==> config.mk <==
export PLATFORM = ihp-sg13g2
export DESIGN_NAME = game_ctrl
export DESIGN_NICKNAME = d
export VERILOG_FILES = /design/src/rtl/game_pkg.sv /design/src/rtl/btn_sync_edge.sv /design/src/rtl/game_ctrl.sv
export SDC_FILE = /design/constraint.sdc
export NUM_CORES = 1
export LEC_CHECK = 0
export BUFFER_PORTS_ARGS = -buffer_cell sg13g2_buf_2
export CAP_MARGIN = 20
export CORE_MARGIN = 25
export CORE_UTILIZATION = 30
export CTS_CLUSTER_SIZE = 4
export DETAILED_ROUTE_END_ITERATION = 10
export PLACE_DENSITY_LB_ADDON = 0.12
export SLEW_MARGIN = 20
export SYNTH_ARGS = -nofsm -noshare
export SYNTH_HDL_FRONTEND = slang
export SYNTH_SLANG_ARGS = --single-unit
==> constraint.sdc <==
create_clock -name clk -period 2.3 [get_ports clk]
set_input_delay 0.23 -clock clk [delete_from_list [all_inputs] [get_ports clk]]
set_output_delay 0.23 -clock clk [all_outputs]
set_load 0.02 [all_outputs]
==> src/rtl/game_pkg.sv <==
// game_pkg: shared types and constants for the Flappy Bird game sequencer.
//   game_state_t  : sequencer states, encoding visible on the game_ctrl state port
//   DEF_*         : default frame counts and score width
//   frame_cnt_w() : width of the frame counter able to hold either frame count
package game_pkg;

    typedef enum logic [2:0] {
        IDLE  = 3'd0,
        READY = 3'd1,
        PLAY  = 3'd2,
        DYING = 3'd3,
        OVER  = 3'd4
    } game_state_t;

    localparam int DEF_READY_FRAMES = 30;
    localparam int DEF_DEATH_FRAMES = 90;
    localparam int DEF_SCORE_W      = 8;

    // Width that holds max(a, b). It is never below 1 bit, so both counts
    // at zero still give a legal vector.
    function automatic int frame_cnt_w(input int a, input int b);
        int m;
        m = (a > b) ? a : b;
        if (m < 1) begin
            m = 1;
        end
        return $clog2(m + 1);
    endfunction

endpackage

==> src/rtl/btn_sync_edge.sv <==
// btn_sync_edge: two-flop synchronizer for an asynchronous board button,
// followed by a rising-edge detector.
//   clk   : system clock
//   reset : synchronous, active-high; clears every flop
//   btn   : raw button level, asynchronous to clk
//   pulse : one-cycle pulse, high in the third cycle after the raw rise
module btn_sync_edge (
    input  logic clk,
    input  logic reset,
    input  logic btn,
    output logic pulse
);

    logic sync1_reg;
    logic sync2_reg;
    logic prev_reg;

    always_ff @(posedge clk) begin
        if (reset) begin
            sync1_reg <= 1'b0;
            sync2_reg <= 1'b0;
            prev_reg  <= 1'b0;
        end else begin
            sync1_reg <= btn;
            sync2_reg <= sync1_reg;
            prev_reg  <= sync2_reg;
        end
    end

    // Built only from flops, so the pulse is glitch-free.
    assign pulse = sync2_reg & ~prev_reg;

endmodule

==> src/rtl/game_ctrl.sv <==
// game_ctrl: top-level game sequencer (IDLE -> READY -> PLAY -> DYING -> OVER).
// It gates the pipe scroller and bird physics, masks the die detector between
// rounds, and keeps the round score and the high score.
//   clk, reset  : system clock, synchronous active-high reset
//   frame_tick  : one pulse per video frame; drives the READY/DYING countdowns
//   flap_btn    : raw button level (synchronized internally)
//   die         : collision level; pipe_pass: pipe passed the bird column
//   run         : scroll/physics enable;   flap : one-cycle flap impulse
//   world_rst   : one-cycle world reset;   die_clr : die detector clear/mask
//   game_over   : high in OVER;            state : current state encoding
//   score       : round score (saturating); hiscore : best score since reset
// Build option: define GAME_HISCORE_EN to build the high-score register.
// Without it, hiscore is tied to 0.
// Every output is a register. Each output's next value is decoded from the
// next state, so a state change and its outputs take effect on the same edge.
module game_ctrl
    import game_pkg::*;
#(
    parameter int READY_FRAMES = DEF_READY_FRAMES,
    parameter int DEATH_FRAMES = DEF_DEATH_FRAMES,
    parameter int SCORE_W      = DEF_SCORE_W
) (
    input  logic               clk,
    input  logic               reset,
    input  logic               frame_tick,
    input  logic               flap_btn,
    input  logic               die,
    input  logic               pipe_pass,
    output logic               run,
    output logic               flap,
    output logic               world_rst,
    output logic               die_clr,
    output logic               game_over,
    output logic [2:0]         state,
    output logic [SCORE_W-1:0] score,
    output logic [SCORE_W-1:0] hiscore
);

    localparam int FCNT_W = frame_cnt_w(READY_FRAMES, DEATH_FRAMES);
    localparam logic [FCNT_W-1:0]  READY_CNT = FCNT_W'(READY_FRAMES);
    localparam logic [FCNT_W-1:0]  DEATH_CNT = FCNT_W'(DEATH_FRAMES);
    localparam logic [SCORE_W-1:0] SCORE_MAX = '1;

    logic btn_edge;

    btn_sync_edge u_btn (
        .clk   (clk),
        .reset (reset),
        .btn   (flap_btn),
        .pulse (btn_edge)
    );

    game_state_t        state_reg, state_next;
    logic [FCNT_W-1:0]  cnt_reg, cnt_next;
    logic [SCORE_W-1:0] score_reg, score_next;
    logic               run_reg, run_next;
    logic               flap_reg, flap_next;
    logic               world_rst_reg, world_rst_next;
    logic               die_clr_reg, die_clr_next;
    logic               game_over_reg, game_over_next;

    always_ff @(posedge clk) begin
        if (reset) begin
            state_reg     <= IDLE;
            cnt_reg       <= '0;
            score_reg     <= '0;
            run_reg       <= 1'b0;
            flap_reg      <= 1'b0;
            world_rst_reg <= 1'b0;
            die_clr_reg   <= 1'b1;
            game_over_reg <= 1'b0;
        end else begin
            state_reg     <= state_next;
            cnt_reg       <= cnt_next;
            score_reg     <= score_next;
            run_reg       <= run_next;
            flap_reg      <= flap_next;
            world_rst_reg <= world_rst_next;
            die_clr_reg   <= die_clr_next;
            game_over_reg <= game_over_next;
        end
    end

    always_comb begin
        state_next     = state_reg;
        cnt_next       = cnt_reg;
        score_next     = score_reg;
        flap_next      = 1'b0;
        world_rst_next = 1'b0;

        case (state_reg)
            IDLE, OVER: begin
                if (btn_edge) begin
                    state_next     = READY;
                    world_rst_next = 1'b1;
                    score_next     = '0;
                    cnt_next       = READY_CNT;
                end
            end
            READY: begin
                if (frame_tick) begin
                    if (cnt_reg == '0) begin
                        state_next = PLAY;
                    end else begin
                        cnt_next = cnt_reg - FCNT_W'(1);
                    end
                end
            end
            PLAY: begin
                // A collision takes priority over a simultaneous pipe pass
                // or flap, so nothing leaks into DYING.
                if (die) begin
                    state_next = DYING;
                    cnt_next   = DEATH_CNT;
                end else begin
                    if (pipe_pass && (score_reg != SCORE_MAX)) begin
                        score_next = score_reg + SCORE_W'(1);
                    end
                    flap_next = btn_edge;
                end
            end
            DYING: begin
                if (frame_tick) begin
                    if (cnt_reg == '0) begin
                        state_next = OVER;
                    end else begin
                        cnt_next = cnt_reg - FCNT_W'(1);
                    end
                end
            end
            default: begin
                state_next = IDLE;
            end
        endcase

        run_next       = (state_next == PLAY);
        // The die detector stays cleared from power-up until play starts. It
        // is released through PLAY/DYING/OVER, so leaving OVER pulses it.
        die_clr_next   = (state_next == IDLE) || (state_next == READY);
        game_over_next = (state_next == OVER);
    end

`ifdef GAME_HISCORE_EN
    logic [SCORE_W-1:0] hiscore_reg;
    logic               round_end;

    assign round_end = (state_reg == DYING) && frame_tick && (cnt_reg == '0);

    always_ff @(posedge clk) begin
        if (reset) begin
            hiscore_reg <= '0;
        end else if (round_end && (score_reg > hiscore_reg)) begin
            hiscore_reg <= score_reg;
        end
    end

    assign hiscore = hiscore_reg;
`else
    assign hiscore = '0;
`endif

    assign state     = state_reg;
    assign score     = score_reg;
    assign run       = run_reg;
    assign flap      = flap_reg;
    assign world_rst = world_rst_reg;
    assign die_clr   = die_clr_reg;
    assign game_over = game_over_reg;

endmodule

==> results of run 1 <==
worst paths after layout:
kind,start,endpoint
max reg2reg,state[1]$_SDFF_PP0_,cnt_reg[3]$_SDFFE_PP0P_
max,state[1]$_SDFF_PP0_,cnt_reg[3]$_SDFFE_PP0P_
min reg2reg,u_btn.sync1_reg$_SDFF_PP0_,u_btn.sync2_reg$_SDFF_PP0_
min,flap_btn,u_btn.sync1_reg$_SDFF_PP0_
layout make-up:
cell class | count | area [um2] | area share [%]
clock buffer | 5 | 72.6 | 2.48
clock inverter | 3 | 16.3 | 0.559
inverter | 9 | 49.0 | 1.68
multi-input combinational | 112 | 1080 | 36.9
sequential | 25 | 1220 | 41.9
tie | 33 | 240 | 8.20
timing repair buffer | 28 | 241 | 8.26
synth_stat cells, types with 2 or more instances:
cell type | n | area share, %
dfrbpq_1 | 25 | 49
nor2_1 | 19 | 5.5
a21oi_1 | 18 | 6.6
buf_1 | 12 | 3.5
o21ai_1 | 11 | 4.0
inv_1 | 9 | 2.0
nand2_1 | 9 | 2.6
nor3_1 | 9 | 3.3
nor2b_1 | 6 | 2.2
a21o_1 | 4 | 2.0
a221oi_1 | 4 | 2.3
nand2b_1 | 4 | 1.5
a21oi_2 | 3 | 1.8
a22oi_1 | 3 | 1.3
and2_1 | 3 | 1.1
nand3_1 | 3 | 1.1
and3_1 | 2 | 1.0
nand4_1 | 2 | 0.88
nor4_1 | 2 | 0.88
or2_1 | 2 | 0.73
per-stage QoR:
stage               cells  util (%)  area [um2]
detailed placement    207      36.1        2830
finish                215      37.2        2920
CTS                   215      37.2        2920
global route          215      37.2        2920
global placement      207      36.1        2830
floorplan             193         -        2710
critical path: stages (launching register included):
cell and delay (ns):
dfrbpq_1 0.19, buf_1 0.15, nor2_1 0.19, a22oi_1 0.14
a21oi_2 0.09, buf_1 0.16, o21ai_1 0.07, a221oi_1 0.15
report_power, final:
part,switching [mW],internal (mW)
sequential,0.00702,0.604
clock,0.0998,0.0844
combinational,0.0637,0.0349
cell families after synthesis:
| family | after synthesis | synth area share (%) |
|---|---|---|
| flip-flops | 25 | 49.3 |
| XOR/XNOR | 1 | 0.584 |
| AND/OR/NAND/NOR | 68 | 24.7 |
| other | 2 | 0.584 |
| buffers and inverters | 23 | 6.79 |
| AO/OA/AOI/OAI | 43 | 18.0 |
per-layer routing:
metal	vias up	share of wire [%]	track usage [%]
Metal5	-	0	0
Metal4	0	0.96	0
Metal3	10	46	5.69
Metal2	530	53	8.35
Metal1	642	-	-
==> out/qor.yml, run 1 <==
insertion_delay_ns: 0.20
ys_seq_elements: 25
grt_max_degree: 9
wl_metal3_um: 2230
vias_per_cell: 5.50
first_global_vias: 1240
firstDrtPassIters: 4
wl_metal2_um: 2520
avgSynthCellArea_um2: 15.3
tap-cell-count: 0
overflow: 0
seq_area_frac_synth_pct: 49.3
clockRootBuffer: "buf_4"
fillerInstances: 520
critPathLaunchType: "flip-flop"
hold_depth: 2
dp_slack_ns: 1.05
area_delta_synth_final_pct: 17.5
cts.sinks: 25
h-tree-depth: 2
reg2regPathDepth: 7
start_util_pct: 31.7
die_area_um2: 19900
run_status: "finished clean"
final_max_slew_viol_count: 0
vias: 1182
worstPathArrival_ns: 1.33
largest_reg_flops: 8
cts_resized: 0
metal4_length_um: 46
synth_cell_types: 32
rows: 23
grtUsageTotal_pct: 3.44
powerDensity_nw_per_um2: 306
period_share_pct: 54.9
nets: 220
drc: 0
hpwlAfterDp_um: 3810
routedWlPerCell_um: 22.3
drive_gt1_share_pct: 15.3
finalSetupViolCount: 0
drt-total-wl_um: 4800
period_needed_ns: 1.26
worst_slew_pin_slew_ns: 0.311
critPathMaxFanout: 8
antenna_left: 0
fin_tns_setup_ns: 0
cts_setup_buffers: 0
hold_slack_ns: 0.184
hold_buffers: 0
required_ns: 2.36
drv_fanout: 0
cts_made_buffers: 5
worst_setup_path_end_kind: "flip-flop"
leakage_nw: 314
worst_slack_ns: 1.04
skew_ns: 0.00669
peakVddDrop_uv: 1660
core_um2: 7850
grt_pass1_wl_um: 7520
syn_area_um2: 2490
diodes: 0
cts_max_path_buffers: 2
cap_viol_max_count: 0
hp-class: "input port to flip-flop"
hold_viol: 0
clk_pin_slew_ns: 0.05
die_h_um: 141
ys_warn_count: 1
die_w_um: 141
r2r_slack_ns: 1.04
synth-main-ff-cell: "dfrbpq_1"
synthesis.instances: 162
max_freq_mhz: 792
cts_tree: "built"
ios: 30
criticalPathCategory: "flip-flop to flip-flop"
max_slew_margin_pct: 87.6
rsz0062_at_grt: "false"
final_cell_mix: "dfrbpq_1 (25), tiehi (25), buf_2 (21)"
drt_first_iter_violations: 113
antenna_found_initial: 0
portBuffers: 21
power_mw: 0.894
gp_congestion: 0.502
(Power assumes the default switching activity.)
==> inputs of run 2 (changes only) <==
==> constraint.sdc (replaced) <==
create_clock -name clk -period 1.06 [get_ports clk]
set_input_delay 0.106 -clock clk [delete_from_list [all_inputs] [get_ports clk]]
set_output_delay 0.106 -clock clk [all_outputs]
set_load 0.02 [all_outputs]
==> out/qor.yml, run 2 (synthesis results as in run 1) <==
critPathLaunchType: "flip-flop"
die_h_um: 141  # unchanged
p_sw_share_pct: 19.4  # +0.38 points
slowest_delay_ns: 0.24  # +0.05 ns
final_common_cell: "buf_1"
firstDrtPassIters: 4  # unchanged
intPower_mw: 1.60  # +120%
hold_path_startpoint: "flap_btn"
final_max_slew_viol_count: 0  # unchanged
worstPathArrival_ns: 1.17  # -0.16 ns
vias_per_cell: 5.36  # -2.5%
hold_buffers: 0  # unchanged
period_share_pct: 102  # +47 points
drc: 0  # unchanged
cts_made_buffers: 5  # unchanged
gp_congestion: 0.505  # +0.60%
powerDensity_nw_per_um2: 611  # +100%
drt_first_iter_violations: 80  # -29%
p_sw_mw: 0.387  # +130%
drv_fanout: 0  # unchanged
antenna_found_initial: 0  # unchanged
diodes: 0  # unchanged
cp_top_family: "simple AND/OR/NAND/NOR gates"
regArea_um2: 1240  # +1.2%
start_util_pct: 31.7  # unchanged
peakVddDrop_uv: 4880  # +190%
grt_pass1_wl_um: 7750  # +3.1%
clockRootBuffer: "buf_4"
run_status: "finished, violations left"
worstPathCellList: "or4_1 > buf_1 > nor3_2 > buf_2 > o21ai_1 > a21o_1"
grt_util_metal3_pct: 5.71  # +0.018 points
tap-cell-count: 0  # unchanged
multi_input_area_um2: 1140  # +5.9%
rows: 23  # unchanged
fillerInstances: 523  # +0.58%
violations: "negative setup slack"
core_um2: 7850  # unchanged
cts.sinks: 25  # unchanged
p_comb_share_pct: 13.2  # +2.2 points
hold_viol: 0  # unchanged
h-tree-depth: 2  # unchanged
min_to: "u_btn.sync1_reg$_SDFF_PP0_"
clk_pin_slew_ns: 0.05  # about the same
worst_setup_path_end_kind: "flip-flop"
critPathSlowestCell: "or4_1"
cap_viol_max_count: 0  # unchanged
antenna_left: 0  # unchanged
grtUsageTotal_pct: 3.57  # +0.13 points
overflow: 0  # unchanged
drive_gt1_share_pct: 25.5  # +10 points
dp_slack_ns: -0.0484  # -1.10 ns
nets: 252  # +15%
hpwlAfterDp_um: 3980  # +4.4%
worst_slew_pin_slew_ns: 0.217  # -0.0942 ns
use_metal4_pct: 0  # unchanged
hold_slack_ns: 0.0570  # -0.127 ns
r2r_slack_ns: -0.02  # -1.05 ns
routedWlPerCell_um: 21.4  # -4.2%
cts_max_path_buffers: 2  # unchanged
grt_max_degree: 9  # unchanged
die_w_um: 141  # unchanged
max_freq_mhz: 928  # +17%
r2r_end: "die_clr$_SDFF_PP1_"
finalSetupViolCount: 3  # +3
ios: 30  # unchanged
portBuffers: 21  # unchanged
reg2regPathDepth: 6  # -1
final_cell_mix: "buf_1 (31), buf_2 (28), tiehi (25)"
insertion_delay_ns: 0.20  # about the same
required_ns: 1.15  # -1.21 ns
criticalPathCategory: "flip-flop to flip-flop"
reg2reg_from: "cnt_reg[1]$_SDFFE_PP0P_"
worst_slack_ns: -0.0173  # -1.05 ns
vias: 1324  # +12%
power_frac_clock_pct: 19.9  # -0.7 points
seq_power_share_pct: 66.9  # -1.4 points
period_needed_ns: 1.08  # -0.186 ns
skew_ns: 0.00713  # +0.000439 ns
gr-max-usage-layer: "Metal2"
die_area_um2: 19900  # unchanged
cts_tree: "built"
largest_reg_flops: 8  # unchanged
max_slew_margin_pct: 91.4  # +3.8 points
rsz0062_at_grt: "true"
leakage_nw: 293  # -6.6%
critPathMaxFanout: 4  # -4
use_metal2_pct: 8.93  # +0.59 points
area_delta_synth_final_pct: 31.2
first_global_vias: 1278  # +3.1%
drt-total-wl_um: 5280  # +10%
hp-class: "input port to flip-flop"
crit_buf_inv: 2  # unchanged
hold_depth: 2  # unchanged
## run 2: cell count changes in the layout (fill, tap and decap cells not counted), sizes merged
cell  previous run  this run
buf             33        65
## run 2: power by group through the flow
stage	Sequential, mW	Clock [mW]	Combinational (mW)
6_report	1.33	0.397	0.263
4_1_cts	1.33	0.415	0.244
5_1_grt	1.33	0.454	0.296
3_3_place_gp	1.34	0	0.235
2_1_floorplan	1.35	0	0.164
3_5_place_dp	1.34	0	0.236
## run 2: metal layers
metal	routed length, um	vias up
Metal5	0	-
Metal4	136	0
Metal3	2380	30
Metal2	2760	586
Metal1	-	708
## run 2: repair_timing
item                                    4_1_cts  5_1_grt
gates resized for setup                       3       21
hold endpoints to repair                      0        0
endpoints found under the setup margin       12       19
setup buffers                                 4        7
pin swaps                                     5       16
## run 2: worst max-delay path by stage
stage / start / end / cells after the start
2_1_floorplan: state[1]$_SDFF_PP0_ / score[1]$_SDFFE_PP0P_ / 6
3_3_place_gp: cnt_reg[2]$_SDFFE_PP0P_ / cnt_reg[5]$_SDFFE_PP0P_ / 5
3_5_place_dp: cnt_reg[2]$_SDFFE_PP0P_ / cnt_reg[5]$_SDFFE_PP0P_ / 5
4_1_cts: cnt_reg[3]$_SDFFE_PP0P_ / cnt_reg[4]$_SDFFE_PP0P_ / 4
5_1_grt: cnt_reg[1]$_SDFFE_PP0P_ / cnt_reg[4]$_SDFFE_PP0P_ / 4
6_report: cnt_reg[1]$_SDFFE_PP0P_ / die_clr$_SDFF_PP1_ / 6
## run 2: per-stage QoR
step	cell area (um2)	TNS (ns)	util, %	power, mW	std cells
floorplan	2710	0	-	1.51	193
global placement	3000	-0.0165	38.2	1.58	229
detailed placement	3000	-0.156	38.2	1.58	229
CTS	3130	0	39.9	1.98	241
global route	3260	-0.557	41.6	2.08	247
finish	3260	-0.0309	41.6	1.99	247
## run 2: layout make-up
class	count	area share, %
multi-input combinational	112	35.0
inverter	9	1.50
sequential	25	38.0
timing repair buffer	60	15.4
tie	33	7.35
clock buffer	5	2.23
clock inverter	3	0.501
==> inputs of run 3 (changes only) <==
--- a/config.mk
+++ b/config.mk
@@ -7,6 +7,8 @@
 export LEC_CHECK = 0
 export BUFFER_PORTS_ARGS = -buffer_cell sg13g2_buf_2
 export CAP_MARGIN = 20
+export CELL_PAD_IN_SITES_DETAIL_PLACEMENT = 1
+export CELL_PAD_IN_SITES_GLOBAL_PLACEMENT = 1
 export CORE_MARGIN = 25
 export CORE_UTILIZATION = 30
 export CTS_CLUSTER_SIZE = 4
==> constraint.sdc (replaced) <==
create_clock -name clk -period 1.06 [get_ports clk]
set_input_delay 0.053 -clock clk [delete_from_list [all_inputs] [get_ports clk]]
set_output_delay 0.053 -clock clk [all_outputs]
set_load 0.02 [all_outputs]
==> out/qor.yml, run 3 (synthesis results as in run 1) <==
final_common_cell: "buf_1"
drt_first_iter_violations: 68  # -15%
area_delta_synth_final_pct: 34.3
leakage_nw: 271  # -7.6%
power_mw: 2.02  # +1.3%
drt-total-wl_um: 5530  # +4.7%
cts.sinks: 25  # unchanged
die_h_um: 141  # unchanged
period_share_pct: 100  # -1.3 points
antenna_left: 0  # unchanged
metal4_length_um: 87  # -36%
h-tree-depth: 2  # unchanged
worst_slew_pin_slew_ns: 0.206  # -0.0103 ns
required_ns: 1.14  # about the same
firstDrtPassIters: 4  # unchanged
core_um2: 7850  # unchanged
peakVddDrop_uv: 3460  # -29%
period_needed_ns: 1.06  # -0.0142 ns
startpoint: "cnt_reg[0]$_SDFFE_PP0P_"
violations: "negative setup slack"
wl_metal3_um: 2510  # +5.6%
hold_viol: 0  # unchanged
final_max_slew_viol_count: 0  # unchanged
cts_max_path_buffers: 2  # unchanged
routedWlPerCell_um: 22.0  # +3.0%
skew_ns: 0.00898  # +0.00184 ns
criticalPathCategory: "flip-flop to flip-flop"
grtUsageTotal_pct: 3.85  # +0.29 points
largest_reg_flops: 8  # unchanged
cts_tree: "built"
worst_slack_ns: -0.00316  # +0.0142 ns
finalSetupViolCount: 1  # -2
final_area_um2: 3340  # +2.4%
die_area_um2: 19900  # unchanged
final_cell_mix: "buf_1 (35), tiehi (25), buf_2 (24)"
tap-cell-count: 0  # unchanged
vias: 1315  # -0.68%
run_status: "finished, violations left"
crit_end: "die_clr$_SDFF_PP1_"
antenna_found_initial: 0  # unchanged
insertion_delay_ns: 0.20  # about the same
hpwlAfterDp_um: 4410  # +11%
powerDensity_nw_per_um2: 605  # -1.0%
critPathLaunchType: "flip-flop"
cts_made_buffers: 5  # unchanged
r2r_end: "die_clr$_SDFF_PP1_"
grt_max_degree: 8  # -1
ios: 30  # unchanged
r2r_slack_ns: -0.003  # about the same
critPathMaxFanout: 4  # unchanged
worst_setup_path_end_kind: "flip-flop"
vias_per_cell: 5.24  # -2.3%
wl_metal2_um: 2930  # +5.9%
grt_pass1_wl_um: 8570  # +10%
overflow: 0  # unchanged
worstPathArrival_ns: 1.15  # -0.02 ns
drv_fanout: 0  # unchanged
rsz0062_at_grt: "true"
max_freq_mhz: 941  # +1.3%
die_w_um: 141  # unchanged
fillerInstances: 588  # +12%
gp_congestion: 0.490  # -3.1%
drive_gt1_share_pct: 24.3  # -1.2 points
reg2regPathDepth: 6  # unchanged
clk_pin_slew_ns: 0.05  # about the same
start_util_pct: 31.7  # unchanged
portBuffers: 21  # unchanged
nets: 256  # +1.6%
first_global_vias: 1415  # +11%
rows: 23  # unchanged
clockRootBuffer: "buf_4"
hp-class: "input port to flip-flop"
max_slew_margin_pct: 91.8  # +0.41 points
dpl_cell_area_um2: 3050  # +1.8%
cap_viol_max_count: 0  # unchanged
diodes: 0  # unchanged
reg2reg_from: "cnt_reg[0]$_SDFFE_PP0P_"
drc: 0  # unchanged
run 3: cell types whose count changed in the layout (fill, tap and decap cells not counted), sizes merged:
cell,before,now
buf,65,68
dlygate4sd3,0,1
run 3: how the worst min path moves through the flow:
stage,startpoint,to,slack [ns],cells past startpoint
final,die,flap$_SDFF_PP0_,0.02,2
after global routing,die,flap$_SDFF_PP0_,0.02,2
after CTS,die,flap$_SDFF_PP0_,0.004,2
after detailed placement,flap_btn,u_btn.sync1_reg$_SDFF_PP0_,0.21,2
after global placement,flap_btn,u_btn.sync1_reg$_SDFF_PP0_,0.21,2
after floorplan,die,flap$_SDFF_PP0_,0.11,1
run 3: layout make-up:
class                           instances  area (um2)  share of cell area (%)
Timing Repair Buffer                   64         573                    17.2
Tie cell                               33         240                    7.17
Clock inverter                          3        16.3                   0.489
Inverter                                9        49.0                    1.47
Clock buffer                            5        72.6                    2.17
Sequential cell                        25        1230                    37.0
Multi-Input combinational cell        112        1150                    34.6
run 3: timing repair:
item | 4_1_cts | 5_1_grt
endpoints found under the setup margin | 12 | 17
endpoints found under the hold margin | 1 | 0
setup buffers | 2 | 8
cloned | 0 | 0
gates resized for setup | 3 | 17
hold buffers | 1 | 0
pin swaps | 5 | 14
run 3: worst max-delay path, cell delays in order, from the launching register on:
cell and delay [ns]:
dfrbpq_2 0.21, or4_1 0.22, buf_2 0.10, nor3_2 0.14, buf_1 0.11, o21ai_1 0.06
a21o_1 0.11
run 3: layer usage:
layer   track usage, %  share of wire, %
Metal2            9.24                53
Metal4               0               1.6
Metal5               0                 0
Metal3            6.48                45
run 3: report_power, final:
group | total, mW | switching [mW] | internal (mW)
Combinational | 0.288 | 0.166 | 0.122
Clock | 0.404 | 0.220 | 0.183
Sequential | 1.33 | 0.0142 | 1.31
Total | 2.02 | 0.401 | 1.62
run 3: through the flow:
stage               setup TNS [ns]  utilization (%)  hold WS (ns)  setup slack (ns)  instances
global placement            -0.111             38.9         0.208           -0.0472        232
detailed placement          -0.104             38.9         0.209           -0.0280        232
CTS                        -0.0250             40.7       0.00433           -0.0129        243
finish                    -0.00316             42.6        0.0175          -0.00316        251
floorplan                        0                -         0.114            0.0110        193
global route                -0.471             42.6        0.0154           -0.0733        251
